$ cat src/rtl/lsu_mem_master.sv
// Single-outstanding load/store initiator: forms aligned address, lane mask and
// shifted store data, waits MEM_LAT for read data, and extends load results.
// Optional misalignment trap is compiled in with `define LSU_MISALIGN_CHK_EN.
module lsu_mem_master #(
    parameter int MEM_LAT = 1
) (
    input  logic        clk,
    input  logic        rst_n,
    input  logic        in_valid,
    output logic        in_ready,
    input  logic        in_load,
    input  logic        in_store,
    input  logic [2:0]  in_funct3,
    input  logic [31:0] in_addr,
    input  logic [31:0] in_wdata,
    output logic [31:0] mem_raddr,
    output logic [31:0] mem_waddr,
    output logic        mem_r_en,
    output logic        mem_w_en,
    output logic [7:0]  mem_wmask,
    output logic [31:0] mem_wdata,
    input  logic [31:0] mem_rdata,
    output logic        out_valid,
    input  logic        out_ready,
    output logic [31:0] out_rdata,
    output logic        out_err
);

    typedef enum logic [1:0] {S_IDLE, S_REQ, S_WAIT, S_RESP} state_t;

    state_t      state_reg;
    logic [1:0]  off_reg;
    logic [2:0]  funct3_reg;
    logic        load_reg;
    logic        misalign_reg;
    logic [2:0]  wait_cnt_reg;

    logic [1:0]  in_off;
    logic        op_store;
    logic        op_load;
    logic [7:0]  base_mask;
    logic [7:0]  lane_mask;
    logic [31:0] lane_wdata;
    logic        misalign;

    assign in_off = in_addr[1:0];

    // Request-side decode; a store wins when both load and store are flagged.
    always_comb begin
        op_store = in_store;
        op_load  = in_load & ~in_store;
        case (in_funct3)
            3'b000:  base_mask = 8'h01;
            3'b001:  base_mask = 8'h03;
            3'b010:  base_mask = 8'h0F;
            default: base_mask = 8'h00;
        endcase
        lane_mask  = (base_mask << in_off) & 8'h0F;
        lane_wdata = in_wdata << {in_off, 3'b000};
`ifdef LSU_MISALIGN_CHK_EN
        misalign = (in_load | in_store) &
                   (((in_funct3[1:0] == 2'b01) & in_off[0]) |
                    ((in_funct3 == 3'b010) & (in_off != 2'b00)));
`else
        misalign = 1'b0;
`endif
    end

    logic [31:0] rd_shifted;
    logic [31:0] load_ext;

    always_comb begin
        rd_shifted = mem_rdata >> {off_reg, 3'b000};
        case (funct3_reg)
            3'b000:  load_ext = {{24{rd_shifted[7]}}, rd_shifted[7:0]};
            3'b001:  load_ext = {{16{rd_shifted[15]}}, rd_shifted[15:0]};
            3'b010:  load_ext = rd_shifted;
            3'b100:  load_ext = {24'd0, rd_shifted[7:0]};
            3'b101:  load_ext = {16'd0, rd_shifted[15:0]};
            default: load_ext = 32'd0;
        endcase
    end

    always_ff @(posedge clk) begin
        if (!rst_n) begin
            state_reg    <= S_IDLE;
            in_ready     <= 1'b1;
            off_reg      <= 2'b00;
            funct3_reg   <= 3'b000;
            load_reg     <= 1'b0;
            misalign_reg <= 1'b0;
            wait_cnt_reg <= 3'd0;
            mem_raddr    <= 32'd0;
            mem_waddr    <= 32'd0;
            mem_r_en     <= 1'b0;
            mem_w_en     <= 1'b0;
            mem_wmask    <= 8'h00;
            mem_wdata    <= 32'd0;
            out_valid    <= 1'b0;
            out_rdata    <= 32'd0;
            out_err      <= 1'b0;
        end else begin
            case (state_reg)
                S_IDLE: begin
                    if (in_valid) begin
                        // Strobes are registered here so they appear exactly in the REQ cycle.
                        off_reg      <= in_off;
                        funct3_reg   <= in_funct3;
                        load_reg     <= op_load;
                        misalign_reg <= misalign;
                        mem_raddr    <= {in_addr[31:2], 2'b00};
                        mem_waddr    <= {in_addr[31:2], 2'b00};
                        mem_w_en     <= op_store & ~misalign;
                        mem_r_en     <= op_load & ~misalign;
                        mem_wmask    <= op_store ? lane_mask : 8'h00;
                        mem_wdata    <= op_store ? lane_wdata : 32'd0;
                        in_ready     <= 1'b0;
                        state_reg    <= S_REQ;
                    end
                end
                S_REQ: begin
                    mem_w_en <= 1'b0;
                    mem_r_en <= 1'b0;
                    if (load_reg && !misalign_reg) begin
                        wait_cnt_reg <= 3'(MEM_LAT - 1);
                        state_reg    <= S_WAIT;
                    end else begin
                        out_valid <= 1'b1;
                        out_err   <= misalign_reg;
                        out_rdata <= 32'd0;
                        state_reg <= S_RESP;
                    end
                end
                S_WAIT: begin
                    if (wait_cnt_reg == 3'd0) begin
                        out_rdata <= load_ext;
                        out_err   <= 1'b0;
                        out_valid <= 1'b1;
                        state_reg <= S_RESP;
                    end else begin
                        wait_cnt_reg <= wait_cnt_reg - 3'd1;
                    end
                end
                S_RESP: begin
                    if (out_ready) begin
                        out_valid <= 1'b0;
                        out_err   <= 1'b0;
                        out_rdata <= 32'd0;
                        in_ready  <= 1'b1;
                        state_reg <= S_IDLE;
                    end
                end
                default: begin
                    state_reg <= S_IDLE;
                    in_ready  <= 1'b1;
                end
            endcase
        end
    end

endmodule

$ cat config.mk
export PLATFORM = asap7
export DESIGN_NAME = lsu_mem_master
export DESIGN_NICKNAME = d
export VERILOG_FILES = /design/src/rtl/lsu_mem_master.sv
export SDC_FILE = /design/constraint.sdc
export NUM_CORES = 1
export LEC_CHECK = 0
export BUFFER_PORTS_ARGS = -buffer_cell BUFx2_ASAP7_75t_R
export CELL_PAD_IN_SITES_DETAIL_PLACEMENT = 1
export CELL_PAD_IN_SITES_GLOBAL_PLACEMENT = 1
export CORE_AREA = 1 1 18.7 13.6
export CORNER = BC
export CTS_CLUSTER_SIZE = 20
export DETAILED_ROUTE_END_ITERATION = 10
export DIE_AREA = 0 0 19.7 14.6
export PLACE_DENSITY_LB_ADDON = 0.25
export SLEW_MARGIN = 20
export SYNTH_ARGS = -nofsm -noshare
export SYNTH_HDL_FRONTEND = slang
export SYNTH_SLANG_ARGS = --single-unit
$ cat constraint.sdc
# times in ps, capacitances in fF
create_clock -name clk -period 320 [get_ports clk]
set_clock_uncertainty 20 [all_clocks]
set_input_delay 64 -clock clk [delete_from_list [all_inputs] [get_ports clk]]
set_output_delay 64 -clock clk [all_outputs]
set_load 1 [all_outputs]
==> flow_summary.toml, run 1 <==
[die]
start_util_pct = 41.1
io_pins = 246
std_cell_rows = 46
coreArea_um2 = 219
die_w_um = 19.7
die_h_um = 14.6
die-area_um2 = 288

[finish]
layout.nets = 1053
layoutNonFillerInstCount = 1053
layout-drive-gt1-share_pct = 53.1
area_growth_pct = 23.8
reg_top3 = "mem_wdata x32, out_rdata x32, mem_waddr x30"
finalInstanceArea_um2 = 112
n_antenna_cell = 0

[route]
num_vias = 7486
wirelength_um = 2420
via_per_inst = 7.11
drt-initial-drc-count = 295
ant_nets = 0
drtPass1Iterations = 4
drc = 0
routedWlPerCell_um = 2.30

[yosys]
ys_seq_area_share_pct = 36.6
synth.distinct_cells = 29
syn_area_per_cell_um2 = 0.118
ys_ff_latch = 113
synthCells = 763
ys.warnings.count = 1
synth_area_um2 = 90.1

[clock_tree]
cts_inserted_buffers = 17
cts_max_level = 4
cts_hold_buf = 0
cts.clk_slew.worst_paths_ps = 12
cts_tree = "done"
cts_root_buffer = "BUFx4"
clkLatencyLatePin_ps = 61
clock_path_buffers = 2
cts_setup_buffers = 0
cts_resized = 0
clock-sinks = 113

[power_and_ir_drop]
finalPower_mw = 1.85
p_switching_mw = 0.508
clkPwrFrac_pct = 44.0
pwr-share-comb_pct = 22.9
ir_worst_vdd_v = 0.00516
internal_power_mw = 1.34
seq_power_share_pct = 33.1
switching_share_pct = 27.4
cellLeakagePower_nw = 72.9
powerDensity_nw_per_um2 = 16600

[setup_path]
end_kind = "flop"
worstPathArrival_ps = 295
worstPathMaxFanout = 16
critPathKind = "reg -> reg"
critPathLaunchType = "flop"
crit_required_ps = 359

[timing]
setup_viol = 0
drv_slew = 0
setup_tns_ps = 0
min_period_over_period_pct = 79.9
max_freq_mhz = 3910
slew_headroom_pct = 65.4
final_hold_viol_count = 0
max_slew.worst_pin.slew_ps = 111
rsz0062_at_grt = "no"
finalCriticalPeriod_ps = 256

[placed_design]
dp_hpwl_um = 1850
numPortBuffers = 236
gp_congestion = 0.541
placed_cells = 1021
placement.cell_area_um2 = 105

[run]
drv_cap = 0

[global_route]
grtUsageTotal_pct = 10.0
grt_pass1_vias = 7097
overflow = 0
grt_max_degree = 47
grt_pass1_wl_um = 3640

[hold_path]
hp-class = "in -> reg"

[status]
status = "finished, final reports clean"
-- power by group through the flow --
stage                     Clock (mW)  Sequential, mW  Combinational [mW]
after detailed placement           0           0.629               0.426
after floorplan                    0           0.622               0.337
after global placement             0           0.628               0.423
after CTS                      0.819           0.613               0.427
final                          0.815           0.612               0.425
after global routing           0.841           0.614               0.445
-- cell usage after synthesis --
| cell type | count | area share [%] |
|---|---|---|
| INVx1 | 126 | 6.1 |
| DFFHQNx1 | 113 | 37 |
| BUFx2 | 89 | 7.2 |
| AND2x2 | 81 | 7.9 |
| AO21x1 | 68 | 6.6 |
| OA211x2 | 67 | 8.7 |
| OR2x2 | 38 | 3.7 |
| AO32x1 | 34 | 4.4 |
| OA21x2 | 26 | 2.9 |
| OAI22x1 | 24 | 3.9 |
| NAND2x1 | 15 | 1.5 |
| NOR2x1 | 14 | 1.4 |
| AOI21x1 | 12 | 1.6 |
| AO22x1 | 10 | 1.5 |
| AND3x1 | 9 | 0.87 |
| OAI21x1 | 8 | 1.0 |
| AO211x2 | 7 | 1.8 |
| OR3x1 | 5 | 0.49 |
| BUFx3 | 3 | 0.29 |
| BUFx6f | 3 | 0.49 |
| AND4x1 | 2 | 0.23 |
| INVx2 | 2 | 0.13 |
| AND2x4 | 1 | 0.16 |
| AO21x2 | 1 | 0.11 |
| AOI211x1 | 1 | 0.19 |
| NAND2x2 | 1 | 0.16 |
| OR4x1 | 1 | 0.11 |
| OR5x1 | 1 | 0.13 |
| TIELOx1 | 1 | 0.049 |
-- worst paths after layout --
check             startpoint              end  slack (ps)  cells after the start
min                  in_load         load_reg          12                      3
max reg2reg       off_reg[0]    out_rdata[29]          64                      5
min reg2reg  wait_cnt_reg[2]  wait_cnt_reg[2]          26                      2
max               off_reg[0]    out_rdata[29]          64                      5
-- kinds of logic (layout without fill, tap and decap cells) --
family / Yosys count / after routing / share of synthesized area [%]
simple gates: 168 / 168 / 16.5
buf+inv: 223 / 413 / 14.2
compound gates: 258 / 258 / 32.7
flops: 113 / 113 / 36.6
other cells: 1 / 9 / 0.0485
-- area by class of cell --
type | count | area (um^2)
inverter | 128 | 5.63
tap | 92 | 2.68
timing repair buffer | 253 | 18.7
clock buffer | 24 | 5.82
fill | 1616 | 108
tie | 9 | 0.394
sequential | 113 | 33.0
multi-input combinational | 426 | 44.3
clock inverter | 8 | 1.04
-- layer usage --
layer | up-vias | wire, um | global-route usage, %
M7 | - | 0 | 0
M3 | 498 | 964 | 16.6
M5 | 0 | 110 | 3.34
M6 | 0 | 0 | 0
M1 | 2895 | - | -
M4 | 119 | 271 | 4.28
M2 | 3974 | 1080 | 25.1
-- worst max-delay path: stages, from the launching register on --
cell and delay, ps:
DFFHQNx1 70, AND2x4 30, AOI21x1 15, AOI211x1 41, AO21x2 43, OA211x2 29
-- cell usage in the layout (no fill, tap or decap) --
master          n
INVx3           1
BUFx24          4
BUFx6f          1
NAND2x2         1
DFFHQNx1      113
INVx6           2
AND4x1          2
INVx2           2
AOI211x1        1
AO211x2         7
OR5x1           1
BUFx12          3
NAND2x1        15
BUFx10         16
AO21x2          1
INVx5           4
BUFx3          16
NOR2x1         14
AND3x1          8
OR3x1           5
CKINVDCx5p33    1
OA21x2         26
AO22x1         10
AND3x2          1
BUFx2         236
INVx1         126
TIELOx1         9
AOI21x1        12
OR4x1           1
OA211x2        67
AO21x1         68
OR2x2          38
AND2x2         81
AND2x4          1
OAI21x1         8
AO32x1         34
OAI22x1        24
BUFx4           1
-- stage by stage --
stage	util (%)	hold WS, ps	setup slack (ps)
after floorplan	-	23.2	83.2
after global placement	47.8	25.5	56.5
after detailed placement	47.8	25.9	55.1
after CTS	50.9	10.3	67.1
after global routing	50.9	8.53	57.6
final	50.9	11.7	64.4
No activity file was read; power rests on OpenSTA's default activity.
==> run 2, diff against run 1 <==
Settings changed: ABC_AREA from default to 1, CORE_AREA 1 1 18.7 13.6 to 1 1 21.4 15.5, DIE_AREA 0 0 19.7 14.6 to 0 0 22.4 16.5.
Clock period 320 ps to 215 ps, I/O delays scaled along.
==> run 2 against run 1 <==
Effect of this change: register-to-register slack got worse by 57 ps; critical endpoint is now out_rdata[8]; critical path depth increased by 2; wire length is 24% higher; largest cell class unchanged; clock power grew 33%; maximum frequency grew 23%; worst hold slack worse by 8.2 ps.
==> flow_summary.toml, run 2 <==
[finish]
seq_area_um2 = 33.0
multiInputGateArea_um2 = 54.9
area_growth_pct = 31.7
fill_cells = 2090
n_antenna_cell = 0
reg_top3 = "mem_wdata x32, out_rdata x32, mem_waddr x30"
layout.nets = 1352
layoutNonFillerInstCount = 1364
final_cell_mix = "379 x BUFx2, 144 x INVx1, 113 x DFFHQNx1"
layout-drive-gt1-share_pct = 45.4
layout_commonest_cell = "BUFx2"

[setup_path]
critPathSlowestCell = "DFFHQNx1"
cp-startpoint = "state_reg[1]"
cp_common_cell = "NAND2x1"
critPathKind = "reg -> reg"
crit_required_ps = 243
timing.rr.start = "state_reg[1]"
critPathLaunchType = "flop"
reg2reg_to = "out_rdata[8]"
cpPeakStageDelay_ps = 46
worstPathArrival_ps = 236
crit_chain = "INVx2 -> NAND2x1 -> AO21x2 -> NAND2x1 -> BUFx6f -> OAI21x1 -> AOI21x1"
setup.worst_path.end = "out_rdata[8]"
worstPathMaxFanout = 28
end_kind = "flop"
rr_worst_depth = 7
regToRegSetupSlack_ps = 7

[timing]
drv_slew = 0
finalCriticalPeriod_ps = 208
max_slew.worst_pin.slew_ps = 72.0
min_period_over_period_pct = 96.7
setup_tns_ps = 0
rsz0062_at_grt = "no"
setup_viol = 0
max_freq_mhz = 4810
final_hold_viol_count = 0
slew_headroom_pct = 77.5

[die]
io_pins = 246
start_util_pct = 35.5
die_h_um = 16.5
coreArea_um2 = 291
die_w_um = 22.4
die-area_um2 = 370
std_cell_rows = 53

[clock_tree]
cts_root_buffer = "BUFx4"
clock_path_buffers = 2
cts.clk_slew.worst_paths_ps = 11
cts_tree = "done"
clock-sinks = 113
cts_resized = 0
clkLatencyLatePin_ps = 61
cts_inserted_buffers = 17
cts_max_level = 4
cts_setup_buffers = 0

[route]
ant_nets = 0
drc = 0
via_per_inst = 6.58
wirelength_um = 3000
routedWlPerCell_um = 2.20
drtPass1Iterations = 3
drt-initial-drc-count = 148
num_vias = 8972

[yosys]
ys_ff_latch = 113
synth_area_um2 = 103
ys.warnings.count = 1
synthFlopType = "DFFHQNx1"
ys_seq_area_share_pct = 31.9
synthMostInstantiatedCell = "INVx1"
synthCells = 904
synth_top_area_share_pct = 31.9
synth.distinct_cells = 30
ys_top_cells_by_count = "145 x INVx1, 113 x DFFHQNx1, 98 x AO21x1, 98 x OAI21x1, 80 x BUFx2"
syn_area_per_cell_um2 = 0.114
synth_area_leaders = "DFFHQNx1 32%, OAI21x1 11%, AO21x1 8.3%"
synthArstFlopShare_pct = 0
yosys.area.top_type = "DFFHQNx1"

[placed_design]
dp_hpwl_um = 2200
gp_congestion = 0.563
placed_cells = 1191
numPortBuffers = 236

[power_and_ir_drop]
cellLeakagePower_nw = 85.7
ir_worst_vdd_v = 0.00746
powerDensity_nw_per_um2 = 20700

[global_route]
grt_pass1_vias = 8496
grt_max_degree = 34
grt_pass1_wl_um = 4570
overflow = 0
m2_usage_pct = 25.5
grt_use_m4_pct = 3.89
top_usage_layer = "M2"
grtUsageTotal_pct = 9.86
m3_usage_pct = 16.5

[run]
drv_cap = 0

[status]
status = "finished, final reports clean"

[hold_path]
hp-class = "in -> reg"
==> run 2: cell count changes after synthesis, sizes merged, moves of 20 or more <==
cell / previous run / this run
OA211: 67 / 1
INV: 128 / 150
NAND3: 0 / 20
OR2: 38 / 2
NOR2: 14 / 52
AND2: 82 / 32
OA21: 26 / 76
AOI21: 12 / 69
NAND2: 16 / 77
AO32: 34 / 0
OAI21: 8 / 98
AO21: 69 / 99
OAI22: 24 / 0
==> run 2: power breakdown <==
part / leakage [nW] / switching (mW) / internal [mW]
Clock: 5.46 / 0.387 / 0.691
Sequential: 18.4 / 0.0245 / 0.885
Combinational: 61.8 / 0.456 / 0.374
Total: 85.7 / 0.867 / 1.95
==> run 2: kinds of logic after synthesis <==
logic type      count (synthesis)  synth area share (%)
other cells                     1                0.0423
simple gates                  191                  17.9
buf+inv                       254                  15.0
flops                         113                  31.9
compound gates                345                  35.2
==> run 2: layout make-up <==
class                           count  area share [%]
Multi-Input combinational cell    536            40.3
Sequential cell                   113            24.2
Timing Repair Buffer              420            23.8
Inverter                          150            4.92
Clock buffer                       22            3.69
Tap cell                          106            2.27
Clock inverter                      8           0.546
Tie cell                            9           0.289
==> run 2: layer usage <==
layer,routed length (um),vias to the layer above
M7,0,-
M4,287,140
M6,0,0
M3,1220,497
M1,-,3521
M2,1380,4814
M5,114,0
==> run 2: worst min path at each step <==
| stage | startpoint | endpoint | slack, ps | depth (start not counted) |
|---|---|---|---|---|
| global placement | wait_cnt_reg[2] | wait_cnt_reg[2] | 17 | 1 |
| CTS | in_wdata[19] | mem_wdata[27] | 0.1 | 6 |
| finish | in_wdata[11] | mem_wdata[19] | 3 | 5 |
| global route | in_wdata[22] | mem_wdata[30] | 2 | 6 |
| detailed placement | wait_cnt_reg[2] | wait_cnt_reg[2] | 17 | 1 |
| floorplan | wait_cnt_reg[2] | wait_cnt_reg[2] | 15 | 1 |
==> run 2: timing repair <==
item / in CTS / in global routing
hold buffers: 143 / 0
setup endpoints to repair: 0 / 0
endpoints found under the hold margin: 70 / 0
==> run 2: per-stage QoR <==
| stage | worst slack (ps) | hold slack, ps | area (um^2) | power, mW | utilization (%) |
|---|---|---|---|---|---|
| 5_1_grt | 0.303 | 1.56 | 136 | 2.90 | 46.7 |
| 4_1_cts | 8.36 | 0.122 | 136 | 2.83 | 46.7 |
| 2_1_floorplan | 14.2 | 15.3 | 104 | 1.52 | - |
| 3_3_place_gp | 11.3 | 16.8 | 120 | 1.69 | 41.2 |
| 6_report | 7.14 | 3.49 | 136 | 2.82 | 46.7 |
| 3_5_place_dp | 8.17 | 17.0 | 120 | 1.69 | 41.2 |
==> run 2: critical path, delay by kind of cell, from the launching register on <==
kind                   cells  cell delay (ps)
AO/OA/AOI/OAI              3               47
buffers and inverters      2               39
flip-flops                 1               46
AND/OR/NAND/NOR            2               29
==> run 3, diff against run 2 <==
Settings changed: GPL_TIMING_DRIVEN from default to 0.
==> run 3 against run 2 <==
Effect of this change: register-to-register slack is essentially flat; worst hold slack got worse by 0.12 ps; die area unchanged; sequential power about the same; final cell count increased by 5.1%; critical endpoint is now load_reg; largest cell class unchanged; highest routed layer unchanged.
==> flow_summary.toml, run 3 (same netlist as run 2, synthesis figures left out) <==
[status]
status = "finished, final reports clean"

[clock_tree]
cts_inserted_buffers = 17
cts.clk_slew.worst_paths_ps = 13
cts_max_level = 4
clock-sinks = 113
cts_tree = "done"
cts_root_buffer = "BUFx4"
clock_path_buffers = 2
clkLatencyLatePin_ps = 62

[finish]
layout-drive-gt1-share_pct = 48.3
final_cell_mix = "456 x BUFx2, 145 x INVx1, 113 x DFFHQNx1"
layout_commonest_cell = "BUFx2"
seq_area_um2 = 33.0
fill_cells = 2136
reg_top3 = "mem_wdata x32, out_rdata x32, mem_waddr x30"
finalInstanceArea_um2 = 142
multiInputGateArea_um2 = 55.0
n_antenna_cell = 0
layout.nets = 1419
area_growth_pct = 37.4

[die]
coreArea_um2 = 291
std_cell_rows = 53
start_util_pct = 35.5
io_pins = 246
die-area_um2 = 370
die_h_um = 16.5
die_w_um = 22.4

[power_and_ir_drop]
finalPower_mw = 2.87
ir_worst_vdd_v = 0.00679
powerDensity_nw_per_um2 = 20200
cellLeakagePower_nw = 89.0

[route]
via_per_inst = 6.42
drt-initial-drc-count = 95
num_vias = 9207
drtPass1Iterations = 3
routedWlPerCell_um = 2.21
wirelength_um = 3170
ant_nets = 0
drc = 0

[run]
drv_cap = 0

[global_route]
grt_max_degree = 17
grt_pass1_wl_um = 4830
overflow = 0
grtUsageTotal_pct = 10.4
grt_pass1_vias = 8873

[setup_path]
regToRegSetupSlack_ps = 7
end_kind = "flop"
worstPathMaxFanout = 10
critPathLaunchType = "flop"
rr_worst_depth = 8
critPathSlowestCell = "DFFHQNx1"
crit_chain = "BUFx3 -> AND2x2 -> BUFx2 -> INVx1 -> OR4x1 -> BUFx2 -> AOI21x1 -> BUFx2"
critPathKind = "reg -> reg"
crit_required_ps = 248
timing.rr.start = "state_reg[1]"
reg2reg_to = "load_reg"
cpPeakStageDelay_ps = 42
cp_common_cell = "BUFx2"
worstPathArrival_ps = 241

[placed_design]
dp_hpwl_um = 2400
numPortBuffers = 235
place_worst_setup_slack_ps = -13.4
placement.cell_area_um2 = 124
gp_congestion = 0.567

[timing]
max_slew.worst_pin.slew_ps = 73.0
finalCriticalPeriod_ps = 208
rsz0062_at_grt = "no"
final_hold_viol_count = 0
max_freq_mhz = 4800
slew_headroom_pct = 77.2
setup_viol = 0
fin_ws_ps = 6.74
drv_slew = 0
min_period_over_period_pct = 96.9

[hold_path]
holdPathStages = 6
hp-class = "in -> reg"
hold_start = "in_wdata[19]"
min_to = "mem_wdata[27]"
-- run 3: changes by cell type in the layout (fill, tap and decap cells not counted), moves of 2 or more --
cell	change
BUFx3	-9
BUFx2	+77
INVx6	+2
CKINVDCx5p33	+4
NAND2x1	-2
INVx3	-2
BUFx4f	+5
NAND2x2	+2
INVx2	-2
BUFx6f	-8
-- run 3: power breakdown --
part           switching (mW)  leakage [nW]  total, mW  internal [mW]
logic                   0.472          65.1      0.876          0.404
clock network           0.433          5.47       1.08          0.650
registers              0.0232          18.4      0.907          0.884
-- run 3: per-stage QoR --
| stage | instances | setup TNS [ps] | utilization [%] | hold slack [ps] |
|---|---|---|---|---|
| floorplan | 912 | 0 | - | 15.3 |
| finish | 1433 | 0 | 48.7 | 3.38 |
| CTS | 1427 | 0 | 48.5 | 0.0834 |
| detailed placement | 1253 | -61.3 | 42.5 | 17.1 |
| global route | 1433 | 0 | 48.7 | 0.132 |
| global placement | 1253 | -53.6 | 42.5 | 16.3 |
-- run 3: worst max path at each step --
stage	endpoint	startpoint	slack [ps]	depth (start not counted)
floorplan	out_rdata[7]	state_reg[1]	14	8
global placement	mem_wdata[14]	in_addr[1]	-12	7
detailed placement	mem_wdata[14]	in_addr[1]	-13	7
CTS	out_rdata[21]	funct3_reg[1]	2	7
global route	mem_wdata[2]	state_reg[1]	0.2	7
finish	load_reg	state_reg[1]	7	8
-- run 3: metal layers --
layer	up-vias	track usage (%)	wire (um)
M1	3657	-	-
M2	4892	25.8	1430
M3	506	18.0	1290
M4	152	4.69	323
M5	0	2.68	123
M6	0	0	0
M7	-	0	0
-- run 3: what timing repair did --
item / in CTS / in global routing
pin swaps: 0 / 3
resized for setup: 0 / 11
hold endpoints to repair: 66 / 2
setup endpoints to repair: 3 / 24
setup buffers: 1 / 4
hold buffers: 141 / 2
-- run 3: area by class of cell --
| cell class | instances | area share, % |
|---|---|---|
| multi-input cells | 536 | 38.7 |
| flip-flops and latches | 113 | 23.2 |
| repair buffers | 383 | 19.7 |
| plain buffers | 104 | 6.35 |
| inverters | 150 | 4.71 |
| clock buffers | 21 | 3.23 |
| well taps | 106 | 2.18 |
| clock inverters | 11 | 1.61 |
| tie cells | 9 | 0.277 |
-- run 3: worst max-delay path: cells and delay by family (launching register included) --
kind,cells,cell delay [ps]
AO/OA/AOI/OAI,1,8
buffers and inverters,5,85
flip-flops,1,42
AND/OR/NAND/NOR,2,42
